File: src/rtl/hazard_ctrl_pkg.sv
// hazard_ctrl_pkg: shared types and constants for the pipeline hazard controller.
//   sb_entry_t : one scoreboard slot {valid, rd, regwr, load}
//   REG_X0     : hard-wired zero register, never a forwarding source
//   FWD_RF     : forward-select value meaning "use register file"
//   FWD_STAGE  : forward-select value for a producer sitting in stage k
package hazard_ctrl_pkg;

   typedef struct packed {
      logic       valid;
      logic [4:0] rd;
      logic       regwr;
      logic       load;
   } sb_entry_t;

   localparam logic [4:0] REG_X0 = 5'd0;
   localparam int         FWD_RF = 0;

   function automatic int FWD_STAGE(input int k);
      return k - 1;
   endfunction

endpackage

File: src/rtl/hazard_match.sv
// hazard_match: combinational youngest-producer search for one source register.
//   ent_i     : scoreboard, index k-1 holds stage k
//   src_i     : source register to look up
//   use_i     : the consumer actually reads src_i
//   hit_o     : a live, writing, non-x0 producer of src_i exists in stages FIRST..DEPTH
//   stage_o   : stage number of the youngest such producer
//   is_load_o : that producer is a load
module hazard_match
   import hazard_ctrl_pkg::*;
#(
   parameter int DEPTH = 3,
   parameter int FIRST = 1,
   parameter int STW   = $clog2(DEPTH + 1)
)(
   input  sb_entry_t [DEPTH-1:0] ent_i,
   input  logic [4:0]            src_i,
   input  logic                  use_i,
   output logic                  hit_o,
   output logic [STW-1:0]        stage_o,
   output logic                  is_load_o
);

   // Walk from oldest to youngest so the youngest match is written last and wins.
   always_comb begin
      hit_o     = 1'b0;
      stage_o   = '0;
      is_load_o = 1'b0;
      for (int k = DEPTH; k >= FIRST; k--) begin
         if (use_i && ent_i[k-1].valid && ent_i[k-1].regwr &&
             ent_i[k-1].rd == src_i && ent_i[k-1].rd != REG_X0) begin
            hit_o     = 1'b1;
            stage_o   = STW'(k);
            is_load_o = ent_i[k-1].load;
         end
      end
   end

endmodule

File: src/rtl/hazard_ctrl.sv
// hazard_ctrl: parametrised hazard controller for the RV32I pipeline.
// Tracks destination registers of DEPTH stages after ID and drives:
//   fwd_rs1_sel/fwd_rs2_sel : EX operand source, 0 = regfile, k = stage k+1
//   stall_if                : hold PC and IF/ID
//   bubble_ex               : inject an invalid entry into ID/EX (load-use)
//   flush_ifid              : clear IF/ID on a taken redirect
//   stage_valid             : bit k-1 = stage k live
//   stall_count/flush_count : saturating performance counters
// Inputs: clock, clr_n (async active-low), ID instruction fields, ex_busy,
// redirect_valid. Priority: redirect > ex_busy > load-use > normal.
module hazard_ctrl
   import hazard_ctrl_pkg::*;
#(
   parameter int DEPTH        = 3,
   parameter int LOAD_READY   = 3,
   parameter int BRANCH_STAGE = 2,
   parameter int CNT_W        = 32,
   parameter int SELW         = $clog2(DEPTH)
)(
   input  logic             clock,
   input  logic             clr_n,
   input  logic             id_valid,
   input  logic [4:0]       id_rs1,
   input  logic [4:0]       id_rs2,
   input  logic             id_use_rs1,
   input  logic             id_use_rs2,
   input  logic [4:0]       id_rd,
   input  logic             id_regwr,
   input  logic             id_load,
   input  logic             ex_busy,
   input  logic             redirect_valid,
   output logic [SELW-1:0]  fwd_rs1_sel,
   output logic [SELW-1:0]  fwd_rs2_sel,
   output logic             stall_if,
   output logic             bubble_ex,
   output logic             flush_ifid,
   output logic [DEPTH-1:0] stage_valid,
   output logic [CNT_W-1:0] stall_count,
   output logic [CNT_W-1:0] flush_count
);

   localparam int STW = $clog2(DEPTH + 1);

   sb_entry_t [DEPTH-1:0] ent_q, ent_d;
   // Source info is only needed for the EX entry (stage 1).
   logic [4:0]       ex_rs1_q, ex_rs1_d, ex_rs2_q, ex_rs2_d;
   logic             ex_use1_q, ex_use1_d, ex_use2_q, ex_use2_d;
   logic [CNT_W-1:0] stall_cnt_q, stall_cnt_d, flush_cnt_q, flush_cnt_d;

   logic           ex_hit1, ex_hit2, id_hit1, id_hit2;
   logic           ex_ld1, ex_ld2, id_ld1, id_ld2;
   logic [STW-1:0] ex_st1, ex_st2, id_st1, id_st2;
   logic           lu_rs1, lu_rs2, load_use;
   logic           unused_ex_ld;

   // EX forwarding: producers are stages 2..DEPTH.
   hazard_match #(.DEPTH(DEPTH), .FIRST(2), .STW(STW)) u_ex_rs1 (
      .ent_i(ent_q), .src_i(ex_rs1_q), .use_i(ex_use1_q & ent_q[0].valid),
      .hit_o(ex_hit1), .stage_o(ex_st1), .is_load_o(ex_ld1));
   hazard_match #(.DEPTH(DEPTH), .FIRST(2), .STW(STW)) u_ex_rs2 (
      .ent_i(ent_q), .src_i(ex_rs2_q), .use_i(ex_use2_q & ent_q[0].valid),
      .hit_o(ex_hit2), .stage_o(ex_st2), .is_load_o(ex_ld2));

   // Load-use lookup: producers are stages 1..DEPTH; a younger non-load shadows an older load.
   hazard_match #(.DEPTH(DEPTH), .FIRST(1), .STW(STW)) u_id_rs1 (
      .ent_i(ent_q), .src_i(id_rs1), .use_i(id_use_rs1),
      .hit_o(id_hit1), .stage_o(id_st1), .is_load_o(id_ld1));
   hazard_match #(.DEPTH(DEPTH), .FIRST(1), .STW(STW)) u_id_rs2 (
      .ent_i(ent_q), .src_i(id_rs2), .use_i(id_use_rs2),
      .hit_o(id_hit2), .stage_o(id_st2), .is_load_o(id_ld2));

   assign unused_ex_ld = ex_ld1 ^ ex_ld2;

   // Load at stage s forwards its data from stage s+1; too early if that is before LOAD_READY.
   assign lu_rs1   = id_hit1 && id_ld1 && (int'(id_st1) + 1 < LOAD_READY);
   assign lu_rs2   = id_hit2 && id_ld2 && (int'(id_st2) + 1 < LOAD_READY);
   assign load_use = id_valid && (lu_rs1 || lu_rs2);

   // Outputs are forced to zero while reset is asserted, even with live inputs.
   assign flush_ifid = clr_n && redirect_valid;
   assign stall_if   = clr_n && !redirect_valid && (ex_busy || load_use);
   assign bubble_ex  = clr_n && !redirect_valid && !ex_busy && load_use;

   assign fwd_rs1_sel = (clr_n && ex_hit1) ? SELW'(FWD_STAGE(int'(ex_st1))) : SELW'(FWD_RF);
   assign fwd_rs2_sel = (clr_n && ex_hit2) ? SELW'(FWD_STAGE(int'(ex_st2))) : SELW'(FWD_RF);

   assign stall_count = clr_n ? stall_cnt_q : '0;
   assign flush_count = clr_n ? flush_cnt_q : '0;

   for (genvar g = 0; g < DEPTH; g++) begin : g_sv
      assign stage_valid[g] = clr_n && ent_q[g].valid;
   end

   always_comb begin
      ent_d       = ent_q;
      ex_rs1_d    = ex_rs1_q;
      ex_rs2_d    = ex_rs2_q;
      ex_use1_d   = ex_use1_q;
      ex_use2_d   = ex_use2_q;
      stall_cnt_d = stall_cnt_q;
      flush_cnt_d = flush_cnt_q;
      if (redirect_valid) begin
         // Kill ID and everything younger than the branch; the branch itself moves on.
         ent_d[0] = '0;
         for (int k = 1; k < DEPTH; k++) begin
            ent_d[k] = ent_q[k-1];
            if (k < BRANCH_STAGE) ent_d[k].valid = 1'b0;
         end
         if (~&flush_cnt_q) flush_cnt_d = flush_cnt_q + 1'b1;
      end else if (ex_busy) begin
         // EX holds its instruction; a bubble drains into stage 2.
         ent_d[1] = '0;
         for (int k = 2; k < DEPTH; k++) ent_d[k] = ent_q[k-1];
         if (~&stall_cnt_q) stall_cnt_d = stall_cnt_q + 1'b1;
      end else if (load_use) begin
         ent_d[0] = '0;
         for (int k = 1; k < DEPTH; k++) ent_d[k] = ent_q[k-1];
         if (~&stall_cnt_q) stall_cnt_d = stall_cnt_q + 1'b1;
      end else begin
         ent_d[0].valid = id_valid;
         ent_d[0].rd    = id_rd;
         ent_d[0].regwr = id_regwr;
         ent_d[0].load  = id_load;
         ex_rs1_d       = id_rs1;
         ex_rs2_d       = id_rs2;
         ex_use1_d      = id_use_rs1;
         ex_use2_d      = id_use_rs2;
         for (int k = 1; k < DEPTH; k++) ent_d[k] = ent_q[k-1];
      end
   end

   always_ff @(posedge clock or negedge clr_n) begin
      if (!clr_n) begin
         ent_q       <= '0;
         ex_rs1_q    <= '0;
         ex_rs2_q    <= '0;
         ex_use1_q   <= 1'b0;
         ex_use2_q   <= 1'b0;
         stall_cnt_q <= '0;
         flush_cnt_q <= '0;
      end else begin
         ent_q       <= ent_d;
         ex_rs1_q    <= ex_rs1_d;
         ex_rs2_q    <= ex_rs2_d;
         ex_use1_q   <= ex_use1_d;
         ex_use2_q   <= ex_use2_d;
         stall_cnt_q <= stall_cnt_d;
         flush_cnt_q <= flush_cnt_d;
      end
   end

endmodule

File: config.mk
export PLATFORM = asap7
export DESIGN_NAME = hazard_ctrl
export DESIGN_NICKNAME = d
export VERILOG_FILES = /design/src/rtl/hazard_ctrl_pkg.sv /design/src/rtl/hazard_match.sv /design/src/rtl/hazard_ctrl.sv
export SDC_FILE = /design/constraint.sdc
export NUM_CORES = 1
export LEC_CHECK = 0
export BUFFER_PORTS_ARGS = -buffer_cell BUFx2_ASAP7_75t_R
export CORE_UTILIZATION = 53
export CORNER = BC
export DETAILED_ROUTE_END_ITERATION = 8
export HOLD_SLACK_MARGIN = 3.0
export PLACE_DENSITY = 0.8
export SYNTH_ARGS = -nofsm -noshare
export SYNTH_HDL_FRONTEND = slang
export SYNTH_HIERARCHICAL = 1
export SYNTH_MINIMUM_KEEP_SIZE = 0
export SYNTH_SLANG_ARGS = --single-unit
export TNS_END_PERCENT = 50
File: constraint.sdc
# times in ps, capacitances in fF
create_clock -name clock -period 345 [get_ports clock]
set_input_delay 51.75 -clock clock [delete_from_list [all_inputs] [get_ports clock]]
set_output_delay 51.75 -clock clock [all_outputs]
set_load 2 [all_outputs]
* Yosys cells after proc, flatten, opt, wreduce, memory -nomap -nowiden
Cells that the tools add are included.
** Storage, ports and cells
- Flip-flop bits (word level) :: 100
- Latch bits :: 0
- RAM bits :: 0
- Memory bits (read-only) :: 0
- Output and inout port bits :: 74
- Memories kept :: 0
** Cells by class
- Add/subtract/negate cells :: 6
- $mul :: 0
- Div/mod/pow operators :: 0
- Magnitude comparators :: 2
- Eq/ne operators :: 11
- Shift operators :: 0
- Multiplexer cells :: 37
- Bitwise logic cells :: 6
- Reduce and logical (&&, ||, !) cells :: 68
** Operators by type and width (number)
- $mux W32 :: 5
- $add A32 B1 Y32 const B :: 2
- $reduce_and A32 Y1 :: 2
- $logic_and A1 B1 Y1 :: 55
- $eq A5 B5 Y1 :: 10
- $mux W2 :: 12
- $mux W8 :: 3
- $mux W1 :: 16
- $mux W16 :: 1
- $reduce_bool A5 Y1 :: 3
- $add A2 B1 Y3 const B :: 2
- $lt A3 B2 Y1 const B :: 2
- $not A1 Y1 :: 4
- $reduce_and A2 Y1 :: 2
- $sub A2 B1 Y2 const B :: 2
- $reduce_and A3 Y1 :: 1
- $and A1 B1 Y1 :: 2
- $logic_not A1 Y1 :: 2
- $logic_or A1 B1 Y1 :: 2
- $ne A2 B1 Y1 const B :: 1
- $reduce_bool A2 Y1 :: 1

* Depth between registers and ports, before layout
Gate-level depths: netlist of run 1.
- Depth after elaboration :: 15
- Depth in mapped cells :: 12
- Gate-level depth less buffers :: 11

* By module
The synthesis of run 1 kept the hierarchy.
** Modules (own cells, without submodules)
- hazard_ctrl :: times used 1, cells each 540, area each 76.982 µm², sequential area each 37.908 µm²
- hazard_match (u_id_rs1 ...) :: times used 2, cells each 43, area each 5.045 µm², sequential area each 0.000 µm²
- hazard_match (u_ex_rs1 ...) :: times used 2, cells each 29, area each 3.353 µm², sequential area each 0.000 µm²

* Worst setup path before layout of run 1
No wires, ideal clock.
- Path type :: register -> register
- From :: register ent_q[10] (netlist bit)
- To :: register stall_cnt_q[30]
- Data arrival time :: 319.7 ps
- Data required time :: 330.3 ps
- Setup slack :: 10.6 ps
- Stages on the path, launching flop included :: 12
- Buffers on the path :: 0
- Cells stage by stage :: DFFASRHQNx1 > INVx1 > XNOR2x2 > AND4x1 > AND3x1 > AND2x2 > OA31x2 > AND4x1 > OA31x2 > AND4x1 > AND4x1 > XNOR2x2
** Between the ends
- Elaborated cells on any way between the ends :: 31
- Classes of those cells :: add/sub (2); order compare (2); eq/ne (2); mux (12); reduce/logical (13)
** RTL lines
- from (decl) :: RTL line hazard_ctrl.sv:44 : sb_entry_t [DEPTH-1:0] ent_q, ent_d;
- from (signal assigned) :: RTL line hazard_ctrl.sv:142 : ent_q <= ent_d;
- $eq A5 B5 Y1 :: RTL line hazard_match.sv:30 : ent_i[k-1].rd == src_i && ent_i[k-1].rd != REG_X0) begin
- $logic_and A1 B1 Y1 :: RTL line hazard_match.sv:29 : if (use_i && ent_i[k-1].valid && ent_i[k-1].regwr &&
- $logic_and A1 B1 Y1 (*) :: RTL line hazard_match.sv:30
- $mux W1 (*) (2 in series) :: RTL line hazard_match.sv:29
- net id_ld1 :: RTL line hazard_ctrl.sv:51 : logic ex_ld1, ex_ld2, id_ld1, id_ld2;
- $logic_and A1 B1 Y1 (*) (2 in series) :: RTL line hazard_ctrl.sv:75 : assign lu_rs1 = id_hit1 && id_ld1 && (int'(id_st1) + 1 < LOAD_READY);
- $logic_or A1 B1 Y1 (*) :: RTL line hazard_ctrl.sv:77 : assign load_use = id_valid && (lu_rs1 || lu_rs2);
- $logic_and A1 B1 Y1 (*) :: RTL line hazard_ctrl.sv:77
- $reduce_bool A2 Y1 (no line) (*)
- $reduce_and A2 Y1 (no line) (*)
- to (signal assigned) :: RTL line hazard_ctrl.sv:147 : stall_cnt_q <= stall_cnt_d;
- to (decl) :: RTL line hazard_ctrl.sv:48 : logic [CNT_W-1:0] stall_cnt_q, stall_cnt_d, flush_cnt_q, flush_cnt_d;
The timed path passes the listed nets; every way through them passes the cells marked *.
A chain may end at the register's enable or synchronous reset.

* Worst setup path after layout of run 1
- From :: register ent_q[4] (netlist bit)
- To :: output port bubble_ex
** Between the ends
- Elaborated cells on any way between the ends :: 24
- Classes of those cells :: add/sub (2); order compare (2); eq/ne (2); mux (6); reduce/logical (12)
** RTL lines
- $eq A5 B5 Y1 :: RTL line hazard_match.sv:30
- $logic_and A1 B1 Y1 :: RTL line hazard_match.sv:29
- $logic_and A1 B1 Y1 (*) :: RTL line hazard_match.sv:30
- $mux W1 (*) :: RTL line hazard_match.sv:29
- net id_ld1 :: RTL line hazard_ctrl.sv:51
- $logic_and A1 B1 Y1 (*) (2 in series) :: RTL line hazard_ctrl.sv:75
- $logic_or A1 B1 Y1 (*) :: RTL line hazard_ctrl.sv:77
- $logic_and A1 B1 Y1 (*) :: RTL line hazard_ctrl.sv:77
- $logic_and A1 B1 Y1 (*) :: RTL line hazard_ctrl.sv:82 : assign bubble_ex = clr_n && !redirect_valid && !ex_busy && load_use;
- to (decl) :: RTL line hazard_ctrl.sv:35 : output logic bubble_ex,
Marks and branches as above.

==> flow_summary_export.csv, run 1 <==
group,metric,value,unit
worst_setup_path,critPathMaxStageDelay,48,ps
die,start_util,54.46,%
worst_setup_path,crit_fanout,5,
timing,fin_ws,-17.10,ps
timing,timing_hold_violations_final,0,
finish,fin_util,64.90,%
timing,min_period_over_period,105.0,%
grt,grt_overflow,0,
worst_setup_path,crit_top_cell,"BUFx3",
finish,nets,921,
timing,maxSlewViolCount,0,
synthesis,yosysWarnings,36,
detailed_routing,wl_per_cell,1.788,um
worst_setup_path,cp.buffers_inverters,5,
clock_tree,cts_tree,"built",
worst_setup_path,crit_arrival,310,ps
die,chipHeight,15.25,um
timing,tightest_slew,144.4,ps
status,violations,"negative setup slack",
timing,period_needed,362.1,ps
detailed_routing,drc,0,
flow_run,maxCapViolations,0,
pwr,power_density,10100,nW/um2
detailed_routing,drt_first_pass_iters,4,
finish,area_delta_synth_final,19.18,%
placement,place_congestion,0.5726,
worst_setup_path,worstSetupEndpointType,"output pin",
finish,diodes,0,
timing,clock.fmax,2762,MHz
die,core_area,170.8,um2
timing,final-setup-viol-count,2,
grt,grtUsageTotal,9.599,%
grt,grt_pass1_vias,6202,
detailed_routing,drt_wl_total,1783,um
finish,fillers,942,
placement,portBuffers,97,
worst_setup_path,start_kind,"flop",
clock_tree,clock_path_buffers,2,
clock_tree,root_buffer,"BUFx4",
worst_setup_path,worst-setup-path-type,"flop to output pin",
detailed_routing,routed-via-count,6578,
finish,drive_gt1_share,41.40,%
grt,grt_first_pass_wirelength,2916,um
clock_tree,htreeDepth,3,
placement,place_hpwl,1409,um
die,rows,48,
timing,finalSetupTns,-31.05,ps
grt,grt_start_max_net_pins,51,
detailed_routing,vias_per_cell,6.598,
timing,rsz0062_at_grt,"yes",
synthesis,syn_inst,676,
timing,slew_headroom,54.86,%
detailed_routing,drtAntennaViolNets,0,
die,pin_count,98,
worst_setup_path,cp_slowest_cell,"DFFASRHQNx1",
hold_path,hold_path_class,"input pin to flop",
detailed_routing,drt_iter0_drc,168,
die,fp.dieW,15.25,um
clock_tree,cts_sinks,100,
pwr,peakVddDrop,4.280,mV
pwr,p_leak,63.19,nW
clock_tree,cts_buffers,9,
synthesis,synth.avg_cell_area,0.1376,um2
status,status,"complete, but fails checks",
synthesis,syn_area,92.99,um2
worst_setup_path,crit_family,"simple AND/OR/NAND/NOR gates",
worst_setup_path,worstPathRequired,293,ps
clock_tree,path_clk_slew,22,ps
die,fp.dieArea,232.4,um2
clock_tree,clk_latency,50,ps
worst_setup_path,worstPathCellList,"INVx2, BUFx3, AO221x1, OR5x1, INVx1, OA31x2, AND4x1, BUFx3, OR2x2, AND4x1, BUFx3",
timing,fin_skew,4.405,ps
==> flip-flops by register name, indices dropped and copies added, names as in the netlist <==
signal	count
flush_cnt_q	32
stall_cnt_q	32
ent_q	24
ex_rs1_q	5
ex_rs2_q	5
ex_use1_q	1
ex_use2_q	1
==> final cells by class <==
type | count | area (um2) | area share [%]
tie cells | 100 | 4.374 | 3.947
clock inverters | 2 | 0.1750 | 0.1579
well taps | 96 | 2.799 | 2.526
clock buffers | 13 | 1.633 | 1.473
inverters | 120 | 5.497 | 4.960
multi-input cells | 434 | 48.04 | 43.35
repair buffers | 132 | 10.40 | 9.380
flip-flops and latches | 100 | 37.91 | 34.21
==> through the flow <==
step	area, um2	power (mW)	std cells	hold WS [ps]	setup WS, ps
floorplan	97.32	0.7707	775	33.83	10.61
global placement	107.6	0.8542	969	36.30	12.71
detailed placement	107.6	0.8588	969	36.71	9.323
CTS	110.7	1.121	996	6.077	-15.09
global route	110.8	1.155	997	8.442	-27.79
finish	110.8	1.120	997	10.55	-17.10
==> layout by cell type (no fill, tap or decap), types with 3 or more instances in the layout <==
cell	n
XNOR2x2	62
NAND2x1	6
AND4x1	13
INVx2	13
NOR3x1	3
NAND3x1	9
XNOR2x1	6
INVx1	105
OA21x2	11
AO32x1	8
BUFx4	9
XOR2x2	4
NOR2x1	44
OR4x2	5
OR5x1	10
OR4x1	41
BUFx6f	4
AO21x1	20
AND2x2	96
BUFx3	33
AOI21x1	7
AND3x1	18
OAI21x1	10
TIEHIx1	100
OR3x1	25
OA31x2	5
DFFASRHQNx1	100
OA22x2	3
BUFx2	96
OR2x2	13
INVx3	3
==> power breakdown <==
part           total, mW  switching, mW  internal [mW]
combinational      0.374          0.171          0.203
clock              0.267          0.144          0.122
sequential         0.479         0.0663          0.412
total               1.12          0.382          0.738
==> routing by layer <==
layer | vias to the layer above | track usage, % | wire, um | part of all wire [%]
M7 | - | 0 | 0 | 0
M6 | 0 | 0 | 0 | 0
M3 | 359 | 19.71 | 909 | 51
M5 | 0 | 2.413 | 50 | 2.8
M1 | 2545 | - | - | -
M4 | 65 | 2.336 | 172 | 9.6
M2 | 3609 | 22.42 | 651 | 37
==> path summary, 6_finish.rpt <==
| kind | startpoint | cells past startpoint | end | slack, ps |
|---|---|---|---|---|
| setup / recovery | ent_q[4] | 11 | bubble_ex | -17 |
| hold / removal | id_rd[1] | 2 | ent_q[3] | 11 |
| setup reg to reg | ent_q[4] | 14 | stall_cnt_q[14] | 10 |
| hold reg to reg | ent_q[8] | 1 | ent_q[16] | 36 |
| max in group asynchronous | clr_n | 4 | ent_q[0] | 202 |
| min in group asynchronous | clr_n | 2 | ex_rs1_q[3] | 13 |
==> what timing repair did <==
item / CTS / global route
hold buffers: 0 / 1
endpoints found under the hold margin: 0 / 1
pin swaps: 7 / 4
setup buffers: 12 / 0
setup endpoints to repair: 2 / 2
gates resized for setup: 16 / 1
(Power assumes the default switching activity.)
==> run 2, diff against run 1 <==
--- a/config.mk
+++ b/config.mk
@@ -5,12 +5,14 @@
 export SDC_FILE = /design/constraint.sdc
 export NUM_CORES = 1
 export LEC_CHECK = 0
-export BUFFER_PORTS_ARGS = -buffer_cell BUFx2_ASAP7_75t_R
-export CORE_UTILIZATION = 53
+export ABC_AREA = 1
+export CORE_UTILIZATION = 55
 export CORNER = BC
 export DETAILED_ROUTE_END_ITERATION = 8
+export DONT_BUFFER_PORTS = 1
 export HOLD_SLACK_MARGIN = 3.0
-export PLACE_DENSITY = 0.8
+export PLACE_DENSITY = 0.77
+export SKIP_CTS_REPAIR_TIMING = 1
 export SYNTH_ARGS = -nofsm -noshare
 export SYNTH_HDL_FRONTEND = slang
 export SYNTH_HIERARCHICAL = 1
==> run 2 against run 1 <==
Against the previous run:
- clock-buffer cell count fell by 3
- critical path depth rose by 1
- combinational power up 18%
- the flow now finishes without violations
- die area up 21%
- sequential power is 11% higher
- via count grew 12%
- first-iteration DRC count down 20%
- cell count is 13% higher
- synthesized area up 29%
- largest power group unchanged
- fmax increased by 9.5%
- synthesized cell count increased by 37%
==> flow_summary_export.csv, run 2 <==
group,metric,value,unit
status,status,"completed",
timing,maxSlewViolCount,0,
pwr,power,1.237,mW
pwr,swShare,42.88,%
finish,diodes,0,
detailed_routing,route.m4.wl,173,um
timing,clock.fmax,3023,MHz
placement,place_congestion,0.5509,
grt,grt_overflow,0,
synthesis,syn_inst,923,
pwr,power_density,9646,nW/um2
hold_path,hold_path_class,"input pin to async pin",
clock_tree,htreeDepth,3,
worst_setup_path,worstPathRequired,293,ps
timing,final-setup-viol-count,0,
placement,pre_cts_slack,33.81,ps
die,rows,54,
grt,grtUsageTotal,9.489,%
pwr,p_int,0.7063,mW
finish,final_cell_mix,"NOR2x1, NAND2x1, DFFASRHQNx1, TIEHIx1, INVx1",
timing,tightest_slew,196.8,ps
worst_setup_path,critPathMaxStageDelay,43,ps
worst_setup_path,crit_arrival,279,ps
die,core_area,214.2,um2
clock_tree,path_clk_slew,25,ps
die,pin_count,98,
synthesis,synth.avg_cell_area,0.1296,um2
detailed_routing,drtAntennaViolNets,0,
pwr,clkPwrFrac,21.5,%
die,fp.dieW,16.75,um
timing,period_needed,330.8,ps
timing,min_period_over_period,95.89,%
finish,drive_gt1_share,19.41,%
pwr,power_frac_seq,42.8,%
worst_setup_path,crit_fanout,6,
worst_setup_path,worst-setup-path-type,"flop to output pin",
detailed_routing,wl_m2,837,um
finish,fin_util,59.87,%
placement,placed_cell_area,125.1,um2
pwr,p_leak,66.49,nW
clock_tree,root_buffer,"BUFx4",
clock_tree,cts_tree,"built",
timing,rsz0062_at_grt,"no",
synthesis,yosysWarnings,36,
timing,slew_headroom,38.51,%
pwr,p_comb_share,35.6,%
worst_setup_path,reg2regPathDepth,15,
detailed_routing,vias_per_cell,6.557,
timing,fin_ws,14.19,ps
finish,area_delta_synth_final,7.179,%
detailed_routing,drt_iter0_drc,134,
timing,finalSetupTns,0,ps
pwr,p_sw,0.5303,mW
finish,final_cell_area,128.2,um2
clock_tree,cts_buffers,9,
timing,fin_skew,5.757,ps
worst_setup_path,worstSetupEndpointType,"output pin",
finish,final_cells,1128,
worst_setup_path,reg2reg_from,"ent_q[10]",
placement,portBuffers,0,
die,chipHeight,16.75,um
detailed_routing,wl_per_cell,1.916,um
worst_setup_path,worstPathCellList,"INVx1, INVx1, OAI21x1, NOR2x1, NAND3x1, NOR3x1, NAND2x2, AOI21x1, NAND3x1, AOI21x1, AOI21x1, NOR2x1",
synthesis,syn_area,119.6,um2
detailed_routing,routed-via-count,7396,
clock_tree,clk_latency,53,ps
timing,timing_hold_violations_final,0,
placement,dp_cells,1100,
placement,place_hpwl,1661,um
worst_setup_path,reg2reg_to,"stall_cnt_q[19]",
grt,grt_start_max_net_pins,108,
die,start_util,55.86,%
detailed_routing,dr_wl_m3,1087,um
pwr,peakVddDrop,3.237,mV
finish,nets,1039,
detailed_routing,drt_wl_total,2161,um
flow_run,maxCapViolations,0,
timing,holdWs,5.951,ps
worst_setup_path,cp_slowest_cell,"DFFASRHQNx1",
die,fp.dieArea,280.5,um2
grt,grt_first_pass_wirelength,3453,um
finish,mostFrequentLayoutCell,"NOR2x1",
worst_setup_path,crit_top_cell,"AOI21x1",
detailed_routing,drc,0,
detailed_routing,drt_first_pass_iters,4,
finish,top_regs,"flush_cnt_q: 32 flops, stall_cnt_q: 32 flops, ent_q: 24 flops",
grt,grt_pass1_vias,6894,
worst_setup_path,rrSetupSlack,33,ps
worst_setup_path,start_kind,"flop",
clock_tree,cts_sinks,100,
clock_tree,clock_path_buffers,2,
## run 2: worst max path at each step
stage	from	end	slack [ps]	cells after the start
after floorplan	ent_q[21]	stall_cnt_q[26]	50	14
after global placement	ent_q[18]	stall_cnt_q[0]	37	13
after detailed placement	ent_q[18]	stall_cnt_q[0]	34	13
after CTS	ent_q[18]	stall_if	1	11
after global routing	ent_q[22]	stall_if	0.01	12
final	ent_q[22]	stall_if	14	12
## run 2: routing by layer
layer  part of all wire (%)  vias to the layer above  global-route usage (%)
M1                        -                     2871                       -
M2                       39                     4082                   22.05
M3                       50                      374                   19.60
M4                      8.0                       69                   2.086
M5                      2.9                        0                   2.607
M6                        0                        0                       0
M7                        0                        -                       0
## run 2: power groups by stage
stage | clock network (mW) | logic, mW | registers [mW]
2_1_floorplan | 0 | 0.470 | 0.486
3_3_place_gp | 0 | 0.426 | 0.540
3_5_place_dp | 0 | 0.430 | 0.541
4_1_cts | 0.270 | 0.431 | 0.531
5_1_grt | 0.282 | 0.462 | 0.538
6_report | 0.266 | 0.441 | 0.530
## run 2: critical path: cells and delay by family, from the launching register on
family                 cells  cell delay [ps]
and+or+nand+nor            6               88
AOI/OAI and AO/OA          4               55
DFF                        1               43
buffers and inverters      2               39
## run 2: layout make-up
type | count | area, um2
well taps | 108 | 3.149
multi-input cells | 666 | 72.90
clock buffers | 10 | 1.152
tie cells | 100 | 4.374
repair buffers | 26 | 2.624
inverters | 112 | 5.278
fillers | 1177 | 85.93
flip-flops and latches | 100 | 37.91
clock inverters | 6 | 0.8311
